`src/rtl/sha256_w_schedule_streamer_if.sv`:
```
// rtl/sha256_w_schedule_streamer_if.sv - block-in / schedule-word-out handshake bundle
interface sha256_w_schedule_streamer_if;
  logic         in_valid;
  logic         in_ready;
  logic [511:0] in_block;
  logic         pad_mode;
  logic         w_valid;
  logic         w_ready;
  logic [31:0]  w_data;
  logic [5:0]   w_index;
  logic         w_last;

  // Producer-side view: the streamer itself
  modport slave (
    input  in_valid, in_block, pad_mode, w_ready,
    output in_ready, w_valid, w_data, w_index, w_last
  );

  // Environment view: block assembler plus round datapath
  modport master (
    output in_valid, in_block, pad_mode, w_ready,
    input  in_ready, w_valid, w_data, w_index, w_last
  );
endinterface

```
`src/rtl/sha256_w_schedule_streamer.sv`:
```
// rtl/sha256_w_schedule_streamer.sv - serial SHA-256 W0..W63 producer, optional SECOND_HASH_PAD_EN digest padding
module sha256_w_schedule_streamer #(
  parameter int MAX_ROUND = 63
) (
  input  logic CLK,
  input  logic RST,
  sha256_w_schedule_streamer_if.slave bus,
  output logic busy
);

  localparam logic [5:0] LAST = 6'(MAX_ROUND);

  typedef enum logic {IDLE, RUN} state_t;

  state_t      state;
  state_t      state_nxt;
  logic [31:0] win [16];
  logic [31:0] load_w [16];
  logic [31:0] w_new;
  logic [5:0]  t_q;
  logic        in_ready_q;
  logic        w_valid_q;
  logic        w_last_q;
  logic        accept;
  logic        advance;
  logic        done;

  function automatic logic [31:0] sig0(input logic [31:0] x);
    return {x[6:0], x[31:7]} ^ {x[17:0], x[31:18]} ^ (x >> 3);
  endfunction

  function automatic logic [31:0] sig1(input logic [31:0] x);
    return {x[16:0], x[31:17]} ^ {x[18:0], x[31:19]} ^ (x >> 10);
  endfunction

  assign accept  = bus.in_valid & in_ready_q & (state == IDLE);
  assign advance = w_valid_q & bus.w_ready;
  assign done    = advance & (t_q == LAST);
  assign w_new   = sig1(win[14]) + win[9] + sig0(win[1]) + win[0];

  assign bus.in_ready = in_ready_q;
  assign bus.w_valid  = w_valid_q;
  assign bus.w_data   = win[0];
  assign bus.w_index  = t_q;
  assign bus.w_last   = w_last_q;
  assign busy         = (state == RUN);

  // Block-to-window load mux; digest padding replaces the upper half of the window
  always_comb begin
    for (int k = 0; k < 16; k++) begin
      load_w[k] = bus.in_block[511 - 32*k -: 32];
    end
`ifdef SECOND_HASH_PAD_EN
    if (bus.pad_mode) begin
      for (int k = 8; k < 16; k++) begin
        load_w[k] = 32'h0;
      end
      load_w[8]  = 32'h8000_0000;
      load_w[15] = 32'h0000_0100;
    end
`endif
  end

`ifndef SECOND_HASH_PAD_EN
  logic unused_pad_mode;
  assign unused_pad_mode = bus.pad_mode;
`endif

  // State register
  always_ff @(posedge CLK or negedge RST) begin
    if (!RST) state <= IDLE;
    else      state <= state_nxt;
  end

  // Next-state: accept a block in IDLE, return after the final word handshakes
  always_comb begin
    state_nxt = state;
    case (state)
      IDLE:    if (accept) state_nxt = RUN;
      RUN:     if (done)   state_nxt = IDLE;
      default: state_nxt = IDLE;
    endcase
  end

  // Registered handshake flags and round counter
  always_ff @(posedge CLK or negedge RST) begin
    if (!RST) begin
      in_ready_q <= 1'b0;
      w_valid_q  <= 1'b0;
      w_last_q   <= 1'b0;
      t_q        <= 6'd0;
    end else begin
      in_ready_q <= (state_nxt == IDLE);
      w_valid_q  <= (state_nxt == RUN);
      if (accept) begin
        t_q      <= 6'd0;
        w_last_q <= (LAST == 6'd0);
      end else if (done) begin
        t_q      <= 6'd0;
        w_last_q <= 1'b0;
      end else if (advance) begin
        t_q      <= t_q + 6'd1;
        w_last_q <= ((t_q + 6'd1) == LAST);
      end
    end
  end

  // Sliding 16-word window; win[0] is the word on offer
  always_ff @(posedge CLK or negedge RST) begin
    if (!RST) begin
      for (int k = 0; k < 16; k++) win[k] <= 32'h0;
    end else if (accept) begin
      for (int k = 0; k < 16; k++) win[k] <= load_w[k];
    end else if (advance && !done) begin
      for (int k = 0; k < 15; k++) win[k] <= win[k+1];
      win[15] <= w_new;
    end
  end

endmodule
```
`src/flat_wrapper.sv`:
```
// flat-port wrapper written by rule: the top's interface ports become plain ports
module sha256_w_schedule_streamer_flat 
#(
  parameter int MAX_ROUND = 63
)
  (CLK, RST, busy, bus_in_valid, bus_in_block, bus_pad_mode, bus_w_ready, bus_in_ready, bus_w_valid, bus_w_data, bus_w_index, bus_w_last);
  sha256_w_schedule_streamer_if bus_i ();
  input  logic CLK;
  input  logic RST;
  output logic busy;
  input wire logic [$bits(bus_i.in_valid)-1:0] bus_in_valid;
  input wire logic [$bits(bus_i.in_block)-1:0] bus_in_block;
  input wire logic [$bits(bus_i.pad_mode)-1:0] bus_pad_mode;
  input wire logic [$bits(bus_i.w_ready)-1:0] bus_w_ready;
  output wire logic [$bits(bus_i.in_ready)-1:0] bus_in_ready;
  output wire logic [$bits(bus_i.w_valid)-1:0] bus_w_valid;
  output wire logic [$bits(bus_i.w_data)-1:0] bus_w_data;
  output wire logic [$bits(bus_i.w_index)-1:0] bus_w_index;
  output wire logic [$bits(bus_i.w_last)-1:0] bus_w_last;
  assign bus_i.in_valid = bus_in_valid;
  assign bus_i.in_block = bus_in_block;
  assign bus_i.pad_mode = bus_pad_mode;
  assign bus_i.w_ready = bus_w_ready;
  assign bus_in_ready = bus_i.in_ready;
  assign bus_w_valid = bus_i.w_valid;
  assign bus_w_data = bus_i.w_data;
  assign bus_w_index = bus_i.w_index;
  assign bus_w_last = bus_i.w_last;
  sha256_w_schedule_streamer #(.MAX_ROUND(MAX_ROUND)) u_core (.CLK(CLK), .RST(RST), .bus(bus_i), .busy(busy));
endmodule
```
`config.mk`:
```
export PLATFORM = asap7
export DESIGN_NAME = sha256_w_schedule_streamer_flat
export DESIGN_NICKNAME = d
export VERILOG_FILES = /design/src/rtl/sha256_w_schedule_streamer_if.sv /design/src/rtl/sha256_w_schedule_streamer.sv /design/src/flat_wrapper.sv
export SDC_FILE = /design/constraint.sdc
export NUM_CORES = 2
export LEC_CHECK = 0
export BUFFER_PORTS_ARGS = -buffer_cell BUFx2_ASAP7_75t_R
export CAP_MARGIN = 20
export CORE_ASPECT_RATIO = 0.6
export CORE_MARGIN = 1
export CORE_UTILIZATION = 30
export CORNER = BC
export DETAILED_ROUTE_END_ITERATION = 10
export PLACE_DENSITY = 0.49
export SYNTH_ARGS = -nofsm -noshare
export SYNTH_HDL_FRONTEND = slang
export SYNTH_SLANG_ARGS = --single-unit
```
`constraint.sdc`:
```
# times in ps, capacitances in fF
create_clock -name CLK -period 460 [get_ports CLK]
set_input_delay 0 -clock CLK [delete_from_list [all_inputs] [get_ports CLK]]
set_output_delay 0 -clock CLK [all_outputs]
set_load 2 [all_outputs]
```
== Word level (Yosys, flattened, before mapping) ==
Index checks and enable logic that the tools add are counted.
Cells by class
  add/sub/neg operators: 4
  multiply operators: 0
  divide/modulo/power cells: 0
  $lt $le $gt $ge: 0
  eq/ne operators: 2
  shifts and indexed selects: 0
  multiplexer cells: 11
  bitwise operators: 10
  reductions and logical operators: 4
Operators with widths (number)
  512-bit two-way mux: 2
  32-bit adder: 3
  32-bit XOR: 2
  32-bit by 22-bit XOR with 32-bit output: 1
  32-bit by 29-bit XOR with 32-bit output: 1
  6-bit two-way mux: 3
  6-bit == test (second input constant): 2
  6-bit by 1-bit adder with 6-bit output (second input constant): 1
  1-bit two-way mux: 5
  1-bit AND: 4
  3-bit nonzero test: 1
  1-bit NOT: 2
  1-bit one-hot mux with 2 select lines: 1
  2-bit nonzero test: 1
  1-bit logical AND: 1
  1-bit zero test: 1
Word-level totals
  bits in registers: 521
  bits in latches: 0
  RAM bits: 0
  memory bits (read-only): 0
  bits of input ports: 517
  output and inout bits: 42
  word-level logic and storage cells: 51
  memories kept: 0

== Longest topological paths before layout ==
  word-level depth: 7
  mapped depth: 17
  gate-level depth less buffers: 16

== Least setup slack after synthesis ==
No wires, ideal clock.
  path kind: reg-to-reg
  start: register u_core.win[469] in the netlist's numbering
  end: register u_core.win[16] in the netlist's numbering
  library setup time: 5.2 ps
  arrival: 427.8 ps
  slack: 27.0 ps
  cell stages (with the launch flop): 14
  buffers on the path: 0
  clock period less this slack: 433.0 ps
  cells stage by stage: DFFASRHQNx1 > XNOR2x2 > XNOR2x2 > FAx1 > INVx1 > FAx1 > XNOR2x1 > OR5x2 > AO33x2 > OR3x1 > OA211x2 > XNOR2x1 > OA21x2 > AO21x2
On the way
  word-level cells in the longest chain between the ends: 6
RTL lines
  start: declaration: line sha256_w_schedule_streamer.sv:17  | logic [31:0] win [16];
  32-bit XOR: line sha256_w_schedule_streamer.sv:29  | return {x[6:0], x[31:7]} ^ {x[17:0], x[31:18]} ^ (x >> 3);
  32-bit by 29-bit XOR with 32-bit output: line sha256_w_schedule_streamer.sv:29
  32-bit adder (2 in series): line sha256_w_schedule_streamer.sv:39  | assign w_new = sig1(win[14]) + win[9] + sig0(win[1]) + win[0];
  512-bit two-way mux: line sha256_w_schedule_streamer.sv:114  | end else if (advance && !done) begin
  512-bit two-way mux: line sha256_w_schedule_streamer.sv:112  | end else if (accept) begin
Every way passes these cells. The select of a mux whose other input is x is not followed.
A chain may end at the register's enable or synchronous reset.

== Final worst setup path ==
  start: register u_core.win[476] in the netlist's numbering
  end: register u_core.win[31] in the netlist's numbering
On the way
  word-level cells in the longest chain between the ends: 6
RTL lines (line)
  32-bit XOR: sha256_w_schedule_streamer.sv:29
  32-bit by 29-bit XOR with 32-bit output (*): sha256_w_schedule_streamer.sv:29
  32-bit adder (*) (2 in series): sha256_w_schedule_streamer.sv:39
  512-bit two-way mux (*): sha256_w_schedule_streamer.sv:114
  512-bit two-way mux (*): sha256_w_schedule_streamer.sv:112
Every way passes the cells marked *; elsewhere a longest branch is shown, timed or not. The select of a mux whose other input is x is not followed.

==> results.sh <==
export IMPL_hold_worst_slack_ps=-34.7
export IMPL_period_share_pct=98.0
export IMPL_final_net_count=6777
export IMPL_synthTopCellsByArea="DFFASRHQNx1, OA211x2, NAND2x1"
export IMPL_drive_gt1_share_pct=57.8
export IMPL_crit_slowest_cell="DFFASRHQNx1"
export IMPL_crit_chain="XNOR2x2 > XNOR2x2 > FAx1 > INVx1 > FAx1 > XOR2x2 > NAND2x1 > OR4x1 > OR4x1 > OA221x2 > AND3x1 > NOR3x1 > OA22x2"
export IMPL_hold_start="bus_in_block[12]"
export IMPL_cts_root_buf="BUFx16f"
export IMPL_yosysSeqAreaShare_pct=43.6
export IMPL_cts_sinks=521
export IMPL_grt_first_pass_wirelength_um=23200
export IMPL_h_tree_depth=1
export IMPL_worstReg2RegStart="u_core.win[476]"
export IMPL_clockBufferDepth=3
export IMPL_place_ws_ps=-7.28
export IMPL_clk_pin_slew_ps=14
export IMPL_setup_viol=0
export IMPL_hold_path_endpoint="u_core.win[12]"
export IMPL_drc=0
export IMPL_critPathCaptureType="flop"
export IMPL_critPathKind="reg -> reg"
export IMPL_routed_via_count=45109
export IMPL_synth_top_cell_area_share_pct=43.6
export IMPL_antenna_cells=0
export IMPL_gp_congestion=0.612
export IMPL_synth_seq_cells=521
export IMPL_initial_core_util_pct=30.1
export IMPL_syn_area_per_cell_sq_um=0.141
export IMPL_die_h_um=32.1
export IMPL_hold_path_depth=4
export IMPL_max_clock_freq_ghz=2.22
export IMPL_first_pass_iters=4
export IMPL_clock_skew_ps=14.3
export IMPL_setup_ws_ps=9.04
export IMPL_grt_pass1_vias=34563
export IMPL_die_area_sq_mm=0.00167
export IMPL_clk_latency_ps=80
export IMPL_hpwl_um=12900
export IMPL_period_needed_ps=451
export IMPL_cp_arrival_ps=507
export IMPL_overflow=0
export IMPL_num_io_pins=559
export IMPL_drt_iter0_markers=1207
export IMPL_cp_num_buf_inv=1
export IMPL_slew_headroom_pct=16.7
export IMPL_die_w_um=52.1
export IMPL_placed_area_sq_um=519
export IMPL_slew_viol_final=0
export IMPL_crit_family="simple AND/OR/NAND/NOR gates"
export IMPL_r2r_end="u_core.win[31]"
export IMPL_wirelength_m2_um=7020
export IMPL_tightest_slew_ps=267
export IMPL_synth_warnings=1
export IMPL_start_kind="flop"
export IMPL_reg2reg_depth=13
export IMPL_hold_violations=358
export IMPL_outcome="finished with violations"
export IMPL_track_usage_pct=11.7
export IMPL_syn2layout_area_growth_pct=50.8
export IMPL_ant_nets=0
export IMPL_rsz0062_at_grt="no"
export IMPL_r2r_slack_ps=9
export IMPL_wl_per_cell_um=2.73
export IMPL_yosys_cell_types_count=45
export IMPL_core_area_sq_mm=0.00150
export IMPL_hp_class="in -> reg"
export IMPL_max_stage_delay_ps=66
export IMPL_syn_inst=3212
export IMPL_fin_area_sq_um=683
export IMPL_grt_max_degree=108
export IMPL_m3_length_um=8100
export IMPL_dpl_cell_count=4477
export IMPL_synth_main_ff_cell="DFFASRHQNx1"
export IMPL_netlist_top_cells_count="DFFASRHQNx1, NAND2x1, AO21x1"
export IMPL_async_flop_share_pct=100
export IMPL_layoutNonFillerInstCount=6554
export IMPL_setup_tns_ps=0
export IMPL_post_synth_top_count_cell="DFFASRHQNx1"
export IMPL_wl_m4_um=2050
export IMPL_routed_wl_um=17900
export IMPL_syn_area_sq_um=453
export IMPL_cts_tree="built"
export IMPL_cts_buffers=28
export IMPL_port_buffers=557
export IMPL_post_synth_top_area_cell="DFFASRHQNx1"
export IMPL_path_max_fanout=6
export IMPL_failed_checks="negative hold slack"
export IMPL_fp_row_count=111
export IMPL_required_ps=516
export IMPL_drv_cap=0
export IMPL_viasPerCell=6.88
cell families after synthesis:
group                    after synthesis  synth area share, %
AND/OR/NAND/NOR                      636                 12.4
buffers and inverters                666                 8.25
other                                  1              0.00966
XOR/XNOR                             187                 6.64
AO/OA/AOI/OAI                       1116                 25.6
flip-flops                           521                 43.6
adder cells (fa/ha/maj)               85                 3.46
final cells by class:
cell class,instances,area (sq um)
fillers,7871,819
multi-input cells,2024,218
repair buffers,2708,202
flip-flops and latches,521,198
tie cells,521,22.8
inverters,394,17.2
clock buffers,41,14.3
well taps,335,9.77
clock inverters,10,1.63
layer usage:
metal | part of all wire, % | global-route usage, % | up-vias
M6 | 0 | 0 | 0
M3 | 45 | 20.9 | 3265
M7 | 0 | 0 | -
M1 | - | - | 16071
M5 | 4.1 | 3.24 | 0
M2 | 39 | 29.5 | 25225
M4 | 11 | 4.07 | 548
worst max path at each step:
| stage | from | endpoint | slack, ps | cells after the start |
|---|---|---|---|---|
| floorplan | u_core.win[469] | u_core.win[16] | 27 | 13 |
| global placement | u_core.win[57] | u_core.win[31] | -6 | 14 |
| detailed placement | u_core.win[57] | u_core.win[31] | -7 | 14 |
| CTS | u_core.win[50] | u_core.win[31] | -0.0002 | 16 |
| global route | u_core.win[58] | u_core.win[27] | 0.04 | 14 |
| finish | u_core.win[476] | u_core.win[31] | 9 | 13 |
registers in the layout, indices dropped and copies added (netlist names):
register / cells
u_core.win: 480
u_core.bus.w_data: 32
u_core.bus.w_index: 6
u_core.bus.in_ready: 1
u_core.bus.w_last: 1
u_core.busy: 1
worst min-delay path, delay by kind of cell:
family	cells	cell delay (ps)
buffers and inverters	3	35
AOI/OAI and AO/OA	1	14
cells in the final DEF (no fill, tap or decap), types with 4 or more instances in the layout:
cell type	netlist	layout
AND4x1	6	6
TIEHIx1	1	521
DFFASRHQNx1	521	521
XNOR2x2	140	140
XOR2x2	41	41
NOR2x1	8	8
INVx1	394	394
OR2x2	36	36
BUFx8	0	7
MAJx2	23	23
OA31x2	4	4
BUFx3	3	121
OA211x2	496	496
AO21x1	514	514
OR3x1	13	12
AND2x2	14	14
OR4x1	8	8
OAI21x1	8	8
XNOR2x1	6	6
INVx3	0	4
NAND2x1	518	518
BUFx2	266	2561
AND3x1	22	21
BUFx6f	3	26
BUFx24	0	26
BUFx12	0	5
OA21x2	65	65
AOI21x1	6	6
AO221x1	6	6
FAx1	62	62
per-stage QoR:
stage               utilization (%)  hold slack [ps]
global route                   45.5            -40.3
global placement               34.5             14.8
finish                         45.5            -34.7
CTS                            40.1            -70.4
detailed placement             34.5             12.3
floorplan                         -            -16.9
repair_timing:
item                                    4_1_cts  5_1_grt
setup buffers                                 9       14
hold buffers                                909     1094
pin swaps                                     6        8
endpoints found under the setup margin       15       14
endpoints found under the hold margin       907      678
resized for setup                             0        0
Power is not shown: default switching activity piles up to over one toggle a cycle in this logic, so the estimate is an artifact.
